[config.mk]
export PLATFORM = ihp-sg13g2
export DESIGN_NAME = oc7to3_input
export DESIGN_NICKNAME = d
export VERILOG_FILES = /design/src/rtl/oc7to3_input.sv
export SDC_FILE = /design/constraint.sdc
export NUM_CORES = 1
export LEC_CHECK = 0
export BUFFER_PORTS_ARGS = -buffer_cell sg13g2_buf_2
export CAP_MARGIN = 20
export CORE_AREA = 35 35 98 101
export DETAILED_ROUTE_END_ITERATION = 10
export DIE_AREA = 0 0 133 136
export GPL_ROUTABILITY_DRIVEN = 0
export SYNTH_ARGS = -nofsm -noshare
export SYNTH_HDL_FRONTEND = slang
export SYNTH_SLANG_ARGS = --single-unit
[constraint.sdc]
create_clock -name clk -period 1.15 [get_ports clk]
set_input_delay 0.23 -clock clk [delete_from_list [all_inputs] [get_ports clk]]
set_output_delay 0.23 -clock clk [all_outputs]
set_load 0.02 [all_outputs]
[src/rtl/oc7to3_input.sv]
// oc7to3_input: seven-input ones counter, full-adder tree with a registered 3-bit count
module oc7to3_fa (
    input  logic x,
    input  logic y,
    input  logic z,
    output logic s,
    output logic co
);
    assign s  = x ^ y ^ z;
    assign co = (x & y) | (x & z) | (y & z);
endmodule

module oc7to3_input (
    input  logic clk,
    input  logic rst,
    input  logic a,
    input  logic b,
    input  logic c,
    input  logic d,
    input  logic e,
    input  logic f,
    input  logic g,
    output logic w2,
    output logic w1,
    output logic w0
);
    logic s1, c1, s2, c2, sum0, c3, sum1, sum2;
    oc7to3_fa fa1 (.x(a),  .y(b),  .z(c), .s(s1),   .co(c1));
    oc7to3_fa fa2 (.x(d),  .y(e),  .z(f), .s(s2),   .co(c2));
    oc7to3_fa fa3 (.x(s1), .y(s2), .z(g), .s(sum0), .co(c3));
    // weight-2 carries from the first two levels combine into bits 1 and 2
    oc7to3_fa fa4 (.x(c1), .y(c2), .z(c3), .s(sum1), .co(sum2));
    always_ff @(posedge clk or posedge rst)
        if (rst) {w2, w1, w0} <= 3'd0;
        else     {w2, w1, w0} <= {sum2, sum1, sum0};
endmodule

# After elaboration in Yosys (flattened, before gate mapping)
# Cells that the tools add are included.
# Widths: inputs -> output; s select.
# classes
bitwise_logic	28
# ops
op	count
$and 1x1->1	12
$or 1x1->1	8
$xor 1x1->1	8
# totals
register_bits	3
inputBits	9
out_inout_bits	3
wordCells	31

# Longest topological paths before layout
# Gate-level depths: netlist (run 1).
# depth
depth_word	8
mapped_depth	6
depth_no_buf	5

# Cells and area by module
# Synthesis (run 1) repeated with hierarchy kept, for this count alone.
# unflattened
cells_unflattened	24
area_unflattened_um2	364.7
# by_module_without_submodules
module	instances	cells_per_inst	area_per_inst_um2
oc7to3_fa	4	5	52.6
oc7to3_input	1	4	154.2

# Worst setup path after synthesis (run 1)
# OpenSTA, ideal clock, no wires.
# synth_path
path_type	input -> register
start	input a
end	register w1
setup_time_ps	127
arrival_time_ps	801
required_ps	1023
setup_slack_ps	222
stages	5
path_buffers	0
path_cell_list	xnor2_1 > xnor2_1 > a21o_1 > nand4_1 > xor2_1
# synth_between
elab_chain_len	6
word_cells_on_any_way	12
classes_between	bitwise (12)
# synth_rtl
element	line_no	source
start: declaration	16	input logic a,
$xor 1x1->1 (2 in a row)	9	assign s = x ^ y ^ z;
$and 1x1->1	10	assign co = (x & y) | (x & z) | (y & z);
$or 1x1->1 (2 in a row)	10	
$xor 1x1->1 *	9	
named net fa4.s	6	output logic s,
end signal: assignment	35	else {w2, w1, w0} <= {sum2, sum1, sum0};
end: declaration	24	output logic w1,
# The timed path passes the listed nets; every way through them passes the cells marked *.

# Final worst setup path (run 1)
# Ends and elaborated chain as after synthesis.

==> impl_summary.md, run 1 <==
Status
The flow ran to the end, and the final reports show no timing, DRC or antenna violations.

Flow run
The tool flagged a number of max-cap violations equal to 0.

Clocking
The cell sitting at the root of the clock tree is a buf_2. The number of setup buffers added after CTS is 0. The number of buffers inserted during clock tree synthesis is 3. The CTS H-tree depth is 1. Counting every sink on the clock net gives 3. The TritonCTS clock tree is built. The count of cells resized by post-cts repair is 0. Clock-pin slew was measured on the worst setup and hold paths at roughly 0.030 ns.

Hold repair after CTS inserted 0 buffers. In this run the deepest clock path goes through 2 buffers.

Power and ir drop
The switching share of power is 0.2599. The total chip power is between 300 and 400 uW. The internal portion of the total power is 276.8 uW. For this design the total switching power over the nets is roughly 100 uW. The total power density per cell area is between 500 and 600 mW/mm^2. The share of total power dissipated in the clock network is 0.229. The worst IR drop on VDD is 0.003016 V. The analysis attributes to cell leakage a power of 195.2 nW. The sequential cell fraction of total power is 0.468. The share of total power dissipated in combinational logic is 0.303.

Global route
Summed over all layers, the global routing overflow is 0. The number of global-route vias before repair is 328. The number of antenna violations at the first check in global routing is 0.

The first-pass GRT wire length is slightly below 2000 microns. Across every metal layer, demand over resource in global routing totals 0.01096. The largest net degree at the start of global routing is 8.

Routing
The first detailed-routing pass took 4 iterations. Using the TritonRoute via totals, the vias-per-cell ratio works out to around 5.3. The final routed wirelength across all metal layers is around 1300 microns. The average detailed-routed wire length per instance is between 20 and 25 microns. Summing over every cut layer, the via total after detailed routing is 301.

In this run, the number of DRC markers left after iteration 0 of detailed routing was 6. The remaining number of nets flagged by the antenna check after routing is 0. The remaining routing DRC violations is 0.

Setup path
STA classifies the critical path endpoint as a flip-flop. The worst setup path is launched from an input port. By startpoint and endpoint, the worst setup path is classified as input port to flip-flop. The required time of the critical path is ~1.2 ns. The biggest fanout along the worst timing path is 3. The data arrival time of the critical path is 0.89 ns.

Floorplan
Measured along the y axis, the die boundary spans ~140 microns. The standard-cell row count is 16. The standard cell core area is around 0.0038 sq mm.

The overall die width is about 130 microns. The die covers between 0.015 and 0.02 sq mm. The effective utilization at floorplan is 0.1450. 12 I/O pins were placed. The number of tap cells added at floorplan is 0.

Timing
Dividing the final minimum period by the clock period gives 0.7654. For the finished layout, the period the worst path requires is just under 0.9 ns. The count of final hold-check violations was 0.

The number of max-fanout violations in the final report is 0. Setup repair after global routing left no endpoint under its margin. The transition time at the pin with the least slew margin is roughly 0.12 ns. The setup violation total in the final timing report is 0. The headroom to the max-slew limit is 0.9515. The worst path meets setup with between 0.2 and 0.3 ns of slack. Summed over all failing endpoints, the final setup total negative slack is 0 ns.

Derived from the worst setup path, the maximum achievable clock frequency is ~1100 MHz. The number of max-slew violations in the final report is 0.

Layout
The area taken by multi-input logic gates is ~360 sq um. Summing all non-filler instances in the final layout gives an area of roughly 670 sq um. The synthesis-to-layout area growth is 22.37%. The fraction of final layout cells sized beyond drive strength 1 is 0.2982. The total number of nets in the final design is 67. The count of filler cells inserted in the layout is 292. The number of diodes is 0.

The sequential cell area is around 150 sq um.

Synth
The post-synthesis cell type count is 19. The post-synthesis sequential element count is 3. Of the synthesized area, sequential elements account for 0.2665.

The post-synthesis cell area is ~550 sq um. For this run, the number of Yosys warnings is 1. The number of instances in the synthesized netlist is 40. Averaged over all synthesized cells, the footprint is 13.79 sq um. Counting every net in the synthesized netlist gives between 40 and 50.

Placed design
The placed instance area is around 640 sq um. The number of port buffers is 11. OpenSTA, run right after detailed placement, puts the worst setup slack at 0.1411 ns.

Detailed placement ended at an HPWL of 1145 microns.

Hold path
The path class of the lowest-slack min-delay path is input port to flip-flop.
path summary, 6_finish.rpt:
check / start / endpoint / slack, ns / cells after the start
min: b / w2 / 0.33 / 3
max: a / w1 / 0.27 / 6
min in group asynchronous: rst / w2 / 0.34 / 2
max in group asynchronous: rst / w1 / 0.79 / 2
cells in the mapped netlist (all sizes together):
master  count  share of area
a21o        2          0.046
a21oi       3          0.049
a22oi       2          0.039
and2        2          0.033
buf         2          0.069
dfrbpq      3           0.27
inv         2          0.020
nand2b      1          0.016
nand3       3          0.049
nand4       1          0.020
nor2        2          0.026
nor3        2          0.033
o21ai       4          0.066
or2         3          0.056
or3         1          0.026
xnor2       5           0.13
xor2        2          0.053
flip-flops by register name (all words and copies together), names as in the netlist:
name,flops
w0,1
w1,1
w2,1
cells in the final DEF (no fill, tap or decap), drive strengths merged, types with 2 or more instances in the layout:
cell and n:
a21o 2, a21oi 3, a22oi 2, and2 2, buf 18, dfrbpq 3, inv 3, nand3 3
nor2 2, nor3 2, o21ai 4, or2 3, xnor2 5, xor2 2
routing by layer:
metal | share of wire | routed length [microns] | vias to the layer above | global-route usage
Metal3 | 0.56 | 738 | 2 | 0.02267
Metal4 | 0.0083 | 11 | 0 | 0
Metal1 | - | - | 173 | -
Metal2 | 0.43 | 575 | 126 | 0.02079
Metal5 | 0 | 0 | - | 0
cell families after synthesis:
kind of cell | synth area share
and+or+nand+nor | 0.2599
AOI/OAI and AO/OA | 0.2005
xor gates and xnor gates | 0.1842
buffers and inverters | 0.08883
DFF | 0.2665
through the flow:
| stage | std cells | util | hold WS, ns |
|---|---|---|---|
| after floorplan | 40 | - | 0.3634 |
| after global placement | 53 | 0.1689 | 0.4643 |
| after detailed placement | 53 | 0.1689 | 0.4668 |
| after CTS | 57 | 0.1775 | 0.3225 |
| after global routing | 57 | 0.1775 | 0.3196 |
| final | 57 | 0.1775 | 0.3337 |
power by group through the flow:
stage	logic (mW)	clock network, mW	registers (mW)
final	0.113	0.0859	0.175
after global placement	0.113	0	0.176
after detailed placement	0.115	0	0.177
after CTS	0.115	0.0890	0.176
after global routing	0.124	0.100	0.177
after floorplan	0.0571	0	0.191
layout make-up:
class                   instances  area share
clock inverters                 1    0.008065
repair buffers                 15      0.1909
multi-input cells              33      0.5269
clock buffers                   3     0.04032
flip-flops and latches          3      0.2177
inverters                       2     0.01613
worst max-delay path: stages:
cell	delay, ns
buf_2	0.07
xnor2_1	0.10
xnor2_1	0.14
a21o_1	0.10
nand4_1	0.13
xor2_1	0.12
Note: power is estimated with default switching activity, not from simulation.
==> run 2: changes to the inputs <==
--- a/config.mk
+++ b/config.mk
@@ -5,6 +5,7 @@
 export SDC_FILE = /design/constraint.sdc
 export NUM_CORES = 1
 export LEC_CHECK = 0
+export ABC_AREA = 1
 export BUFFER_PORTS_ARGS = -buffer_cell sg13g2_buf_2
 export CAP_MARGIN = 20
 export CORE_AREA = 35 35 98 101
==> constraint.sdc (replaced) <==
create_clock -name clk -period 0.9 [get_ports clk]
set_input_delay 0.18 -clock clk [delete_from_list [all_inputs] [get_ports clk]]
set_output_delay 0.18 -clock clk [all_outputs]
set_load 0.02 [all_outputs]
==> run 2 against run 1 <==
Critical path depth grew 3. Synthesized area shrank 7.2%. Cell area shrank 4.6%. Sequential power grew 20%. Clock power grew 26%. Via count shrank 12%. Wire length shrank 18%. Count of clock-buffer cells in the layout is the same. Setup slack lost 0.078 ns. Flip-flop and latch count is the same. Largest power group unchanged.
==> impl_summary.md, run 2 <==
Clocking
The root buffer cell is buf_2 (unchanged). The CTS H-tree depth is 1 (unchanged). The clock tree buffer depth is 2 (unchanged). The number of buffers inserted during clock tree synthesis is 3 (unchanged). The TritonCTS clock tree is built (unchanged).

The count of buffers added by post-CTS timing repair for setup is 0 (unchanged). The clock sink count is 3 (unchanged). The count of cells resized by post-cts repair was 0 (unchanged). The number of hold-repair buffers added at the cts stage is 0 (unchanged). The clock transition at the register clock pins on the worst setup and hold paths after CTS came to 0.03 ns (about the same).

Layout
The total number of nets in the final design is 66 (was 67). The fraction of final layout cells sized beyond drive strength 1 is 0.5357 (was 0.2982). The synthesis-to-layout area growth is 25.89% (was 22.37%). The area taken by multi-input logic gates is 330.2 sq um (was 355.6 sq um).

The count of filler cells inserted in the layout is 295 (was 292). The number of diodes is 0 (unchanged). The leading cell type in the layout, fill and taps excluded is buf_2 (unchanged). The sequential cell area is 147.0 sq um (unchanged).

Top library cells by usage in the layout, fill and taps aside: buf_2, nand2_1, nand2_2 (was buf_2, xnor2_1, o21ai_1, buf_1). The post-route core utilization is 0.1694 (was 0.1775).

Synth
The fraction of synthesized cell area taken by the top area cell type is 0.2872 (was 0.2665). The number of warning messages in the yosys log was 1 (unchanged). The most instantiated flip-flop cell in the synthesis netlist is dfrbpq_1 (unchanged).

The sequential element share of the synthesized area is 0.2872 (was 0.2665). The post-synthesis sequential element count is 3 (unchanged). The largest area contributor in the synthesized netlist is dfrbpq_1 (unchanged). Most frequent cells after synthesis: nand2_1, nand2_2, inv_1 (was xnor2_1, o21ai_1, a21oi_1, dfrbpq_1, nand3_1). The post-synth net total was 50 (was 49). Synth area leaders: dfrbpq_1, nand2_2, nand2_1, xnor2_1, nor2_2 (was dfrbpq_1, xnor2_1, o21ai_1, xor2_1, a21oi_1). The post-synthesis cell area came to 511.7 sq um (was 551.6 sq um). The number of instances in the synthesized netlist is 41 (was 40). The post-synthesis cell type count was 12 (was 19). The synthesized area divided by synthesized cell count is 12.48 sq um (was 13.79 sq um).

Setup path
The largest stage delay on the critical path was 0.13 ns (was 0.14 ns). The type of the setup path with the least slack is input port to flip-flop (unchanged). The dominant delay contributor by cell family on the critical path is simple AND/OR/NAND/NOR gates (was XOR/XNOR gates).

The critical path startpoint category is an input port (unchanged). The required time of the critical path came to 0.92 ns (was 1.16 ns). The nature of the critical path endpoint was a flip-flop (unchanged). The buffering stage count on the worst path with inverters included is 1 (unchanged). The data arrival time of the critical path was 0.72 ns (was 0.89 ns). Series of cell instances along the critical path: buf_2, nor2_2, nor2_2, nand2_2, nand2_2, nand2b_2, nand2_2, nand2_1, nand2_1 (was buf_2, xnor2_1, xnor2_1, a21o_1, nand4_1, xor2_1). The worst-path cell with the longest stage delay is nand2b_2 (was xnor2_1). The most common cell type on the critical path is nand2_2 (was xnor2_1). The biggest fanout along the worst timing path is 4 (was 3).

The path length in cells of the critical path is 9 (was 6). The origin of the worst setup path is a (unchanged).

Power and ir drop
The share of power burned in the clock network is 0.243 (was 0.229). The sequential cell fraction of total power is 0.471 (was 0.468). The combinational cell fraction of total power is 0.285 (was 0.303).

The worst IR drop on VDD came to 0.001096 V (was 0.003016 V). The total power density per cell area is 691.6 mW/mm^2 (was 554.6 mW/mm^2). The net switching power was 113.3 uW (was 97.29 uW).

The standby leakage power was 197.8 nW (was 195.2 nW). The switching share of power is 0.2543 (was 0.2599). The internal portion of total power came to 332.0 uW (was 276.8 uW).

Timing
The final-layout setup total negative slack came to 0 ns (unchanged). The maximum operating frequency is between 1000 and 1500 MHz. The setup violation total in the final timing report was 0 (unchanged).

The number of max-fanout violations in the final report is 0 (unchanged). The portion of the clock cycle consumed by the worst path in the final layout is 0.7868. The number of max-slew violations in the final report was 0 (unchanged). The headroom to the max-slew limit is 0.9609 (was 0.9515). Unrepaired setup endpoints after global routing: no (unchanged). The transition time at the pin with the least slew margin came to 0.09811 ns (was 0.1217 ns). The clock period could shrink to between 0.7 and 0.8 ns. The count of final hold-check violations is 0 (unchanged).

Hold path
The startpoint of the worst hold path was g (was b). The instance count along the most critical hold path came to 3 (unchanged). The path class of the lowest-slack min-delay path is input port to flip-flop (unchanged).

Floorplan
The effective utilization at floorplan is 0.1345 (was 0.1450). The vertical extent of the die is 136 microns (unchanged). The overall die width is 133 microns (unchanged).

The number of tap cells added at floorplan is 0 (unchanged). The I/O pin count came to 12 (unchanged). The standard cell core area came to 0.003803 sq mm (unchanged).

The floorplan die area was 0.01809 sq mm (unchanged). The standard-cell row count is 16 (unchanged).

Routing
The initial detailed-routing violation count came to 8 (was 6). The final routed wirelength across all metal layers is 1091 microns (was 1325 microns). The first-pass iteration count of the detailed router is 4 (unchanged). The remaining number of nets flagged by the antenna check after routing is 0 (unchanged).

The number of vias in the routed layout is 264 (was 301). The remaining routing DRC violations is 0 (unchanged). The per-cell via count in the routed design came to 4.714 (was 5.281). The average detailed-routed wire length per instance is 19.48 microns (was 23.25 microns).

Global route
The overall overflow remaining after global route is 0 (unchanged). The largest net degree at the start of global routing is 5 (was 8). The overall routing resource usage is 0.008745 (was 0.01096). The number of global-route vias before repair is 272 (was 328). The first-pass GRT wire length came to 1584 microns (was 1958 microns).

The number of antenna violations at the first check in global routing is 0 (unchanged).

Placed design
The post-DP HPWL is 978.4 microns (was 1145 microns). The number of port buffers is 11 (unchanged).

Flow run
The number of maximum-capacitance violations is 0 (unchanged).

Status
Result of the run: completed (unchanged).
-- run 2: cell types whose count changed after synthesis, sizes merged, moves of 2 or more --
| cell | previous run | this run |
|---|---|---|
| nand2 | 0 | 16 |
| inv | 2 | 6 |
| o21ai | 4 | 0 |
| nand2b | 1 | 4 |
| or2 | 3 | 0 |
| a21o | 2 | 0 |
| a21oi | 3 | 1 |
| a22oi | 2 | 0 |
| and2 | 2 | 0 |
| buf | 2 | 0 |
| nor2b | 0 | 2 |
| nor3 | 2 | 0 |
| xnor2 | 5 | 3 |
| xor2 | 2 | 0 |
-- run 2: stage by stage --
step	area, sq um	power [mW]	cells	hold WS [ns]	setup WS [ns]
2_1_floorplan	511.7	0.2935	41	0.2828	0.1933
5_1_grt	644.1	0.4729	56	0.2526	0.1233
4_1_cts	644.1	0.4521	56	0.2465	0.1862
3_3_place_gp	611.5	0.3378	52	0.3874	0.06716
3_5_place_dp	611.5	0.3414	52	0.3890	0.04338
6_report	644.1	0.4454	56	0.2395	0.1919
-- run 2: layout make-up --
class	count	area share
Sequential cell	3	0.2282
Multi-Input combinational cell	32	0.5127
Timing Repair Buffer	11	0.1549
Inverter	6	0.05352
Clock inverter	1	0.008451
Clock buffer	3	0.04225
-- run 2: path summary, 6_finish.rpt --
kind	endpoint	slack (ns)
worst min-delay path	w0	0.24
min in group asynchronous	w2	0.29
max in group asynchronous	w0	0.59
worst max-delay path	w2	0.19
-- run 2: per-layer routing --
metal   vias up  GRT usage  routed length (microns)
Metal1      155          -                        -
Metal2      109    0.01445                      423
Metal3        0    0.01974                      667
Metal4        0          0                        0
Metal5        -          0                        0
-- run 2: power groups by stage --
| stage | Clock, mW | Sequential [mW] | Combinational [mW] |
|---|---|---|---|
| CTS | 0.112 | 0.210 | 0.130 |
| global placement | 0 | 0.211 | 0.127 |
| global route | 0.120 | 0.210 | 0.142 |
| floorplan | 0 | 0.226 | 0.0677 |
| detailed placement | 0 | 0.211 | 0.130 |
| finish | 0.108 | 0.210 | 0.127 |
-- run 2: logic make-up (layout without fill, tap and decap cells) --
group           Yosys count  in the layout  synth area share
compound gates            1              1           0.02837
buf+inv                   6             21           0.06738
flops                     3              3            0.2872
simple gates             28             28            0.5319
xor+xnor                  3              3           0.08511
==> run 3: changes to the inputs <==
==> constraint.sdc (replaced) <==
create_clock -name clk -period 0.8 [get_ports clk]
set_input_delay 0.16 -clock clk [delete_from_list [all_inputs] [get_ports clk]]
set_output_delay 0.16 -clock clk [all_outputs]
set_load 0.02 [all_outputs]
==> run 3 against run 2 <==
Utilization up 0.19 points. Cell count rose by 1.8%. Count of clock-buffer cells in the layout did not move. Setup slack worse by 0.079 ns. Combinational power rose by 13%. Flip-flop and latch count is the same. Largest power group unchanged. Highest routed layer unchanged.
==> impl_summary.md, run 3 (synthesis gave the netlist of run 2 again) <==
Power and ir drop
The total power density per cell area is 780.0 mW/mm^2 (was 691.6 mW/mm^2). The standby leakage power came to 197.2 nW (was 197.8 nW). The worst IR drop on VDD was 0.001294 V (was 0.001096 V). The total chip power is 508.1 uW (was 445.4 uW).

Timing
In the finished design, the share of the clock period the worst path needs comes to 0.8590. The number of max-slew violations in the final report is 0 (unchanged). The final critical delay including setup and external delays is a little under 0.7 ns.

The setup violation total in the final timing report was 0 (unchanged). The final critical-path setup slack is 0.1128 ns (was 0.1919 ns). The transition time at the pin with the least slew margin is 0.1110 ns (was 0.09811 ns). The maximum operating frequency is around 1500 MHz.

The headroom to the max-slew limit is 0.9557 (was 0.9609). Unrepaired setup endpoints after global routing: no (unchanged). The count of final hold-check violations is 0 (unchanged). The number of max-fanout violations in the final report is 0 (unchanged).

Layout
The area taken by multi-input logic gates is 330.2 sq um (unchanged). The total number of nets in the final design is 67 (was 66). Top library cells by usage in the layout, fill and taps aside: buf_2, nand2_1, nand2_2 (unchanged). The post-route core utilization is 0.1713 (was 0.1694). The leading cell type in the layout, fill and taps excluded is buf_2 (unchanged). The sequential cell area is 147.0 sq um (unchanged). The count of filler cells inserted in the layout was 297 (was 295).

The final cell count without fillers is 57 (was 56). The fraction of final layout cells sized beyond drive strength 1 came to 0.5263 (was 0.5357). The number of diodes is 0 (unchanged). The design area is 651.4 sq um (was 644.1 sq um). The synthesis-to-layout area growth is 27.30% (was 25.89%).

Placed design
The number of port buffers is 11 (unchanged). The worst slack at placement was -0.03934 ns (was 0.04338 ns). The total placed cells including tap cells is 53 (was 52). The placed instance area is 618.7 sq um (was 611.5 sq um).

The post-DP HPWL is 972.9 microns (was 978.4 microns).

Clocking
The clock tree buffer depth is 2 (unchanged). The clock transition at the register clock pins on the worst setup and hold paths after CTS is 0.03 ns (about the same). The CTS H-tree depth is 1 (unchanged). The number of buffers inserted during clock tree synthesis is 3 (unchanged). The count of cells resized by post-cts repair is 0 (unchanged). The count of buffers added by post-CTS timing repair for setup is 0 (unchanged). The number of hold-repair buffers added at the cts stage came to 0 (unchanged). The clock sink count is 3 (unchanged).

The TritonCTS clock tree is built (unchanged). The root buffer cell is buf_2 (unchanged).

Global route
The overall overflow remaining after global route is 0 (unchanged). The first-pass GRT wire length is 1562 microns (was 1584 microns). The overall routing resource usage is 0.009021 (was 0.008745). The largest net degree at the start of global routing is 5 (unchanged). The number of global-route vias before repair is 257 (was 272). The number of antenna violations at the first check in global routing came to 0 (unchanged).

Floorplan
The vertical extent of the die is 136 microns (unchanged). The I/O pin count is 12 (unchanged). The floorplan die area was 0.01809 sq mm (unchanged).

The overall die width is 133 microns (unchanged). The number of tap cells added at floorplan is 0 (unchanged). The standard-cell row count is 16 (unchanged).

The effective utilization at floorplan was 0.1345 (unchanged). The standard cell core area came to 0.003803 sq mm (unchanged).

Hold path
The path class of the lowest-slack min-delay path was input port to flip-flop (unchanged).

Setup path
The nature of the critical path endpoint is a flip-flop (unchanged). The data arrival time of the critical path is 0.71 ns (was 0.72 ns). The biggest fanout along the worst timing path was 4 (unchanged). The type of the setup path with the least slack is input port to flip-flop (unchanged). The critical path startpoint category is an input port (unchanged). The required time of the critical path came to 0.82 ns (was 0.92 ns).

Routing
The final routed wirelength across all metal layers was 1115 microns (was 1091 microns). The number of vias in the routed layout is 249 (was 264). The average detailed-routed wire length per instance came to 19.56 microns (was 19.48 microns). The remaining number of nets flagged by the antenna check after routing is 0 (unchanged). The remaining routing DRC violations is 0 (unchanged). The Metal4 wire length is 0 microns (unchanged). The Metal3 wirelength from detailed routing is 655 microns (was 667 microns). The initial detailed-routing violation count is 4 (was 8).

The first-pass iteration count of the detailed router is 4 (unchanged). The Metal2 wire length is 459 microns (was 423 microns). The per-cell via count in the routed design is 4.368 (was 4.714).

Flow run
The number of maximum-capacitance violations is 0 (unchanged).

Status
Result of the run: completed (unchanged).
[run 3: cell count changes in the layout (fill, tap and decap cells not counted), sizes merged]
cell / delta
buf: +1
[run 3: path summary, 6_finish.rpt]
kind	start	cells after the start	to
setup / recovery	a	9	w1
hold / removal	g	3	w0
max in group asynchronous	rst	2	w0
min in group asynchronous	rst	2	w2
[run 3: routing by layer]
layer,share of wire,vias up,GRT usage
Metal5,0,-,0
Metal4,0,0,0
Metal3,0.59,0,0.01935
Metal2,0.41,93,0.01623
Metal1,-,156,-
[run 3: area by class of cell]
cell class / instances / share of cell area
Timing Repair Buffer: 12 / 0.1643
Inverter: 6 / 0.05292
Clock buffer: 3 / 0.04178
Sequential cell: 3 / 0.2256
Clock inverter: 1 / 0.008357
Multi-Input combinational cell: 32 / 0.5070
[run 3: worst max-delay path: stages]
cell and delay (ns):
buf_2 0.08, nor2_2 0.06, nor2_2 0.04, nand2_2 0.03, nand2_2 0.06, nand2b_2 0.13
nand2_2 0.05, nand2_1 0.05, nand2_1 0.03
[run 3: power breakdown]
group | internal, mW | switching, mW
Combinational | 0.0649 | 0.0795
Clock | 0.0768 | 0.0503
Sequential | 0.233 | 0.00348
[run 3: per-stage QoR]
stage,setup TNS [ns],hold slack [ns]
finish,0,0.2091
global route,0,0.2148
CTS,0,0.2068
detailed placement,-0.1009,0.3518
global placement,-0.01229,0.3513
floorplan,0,0.2628
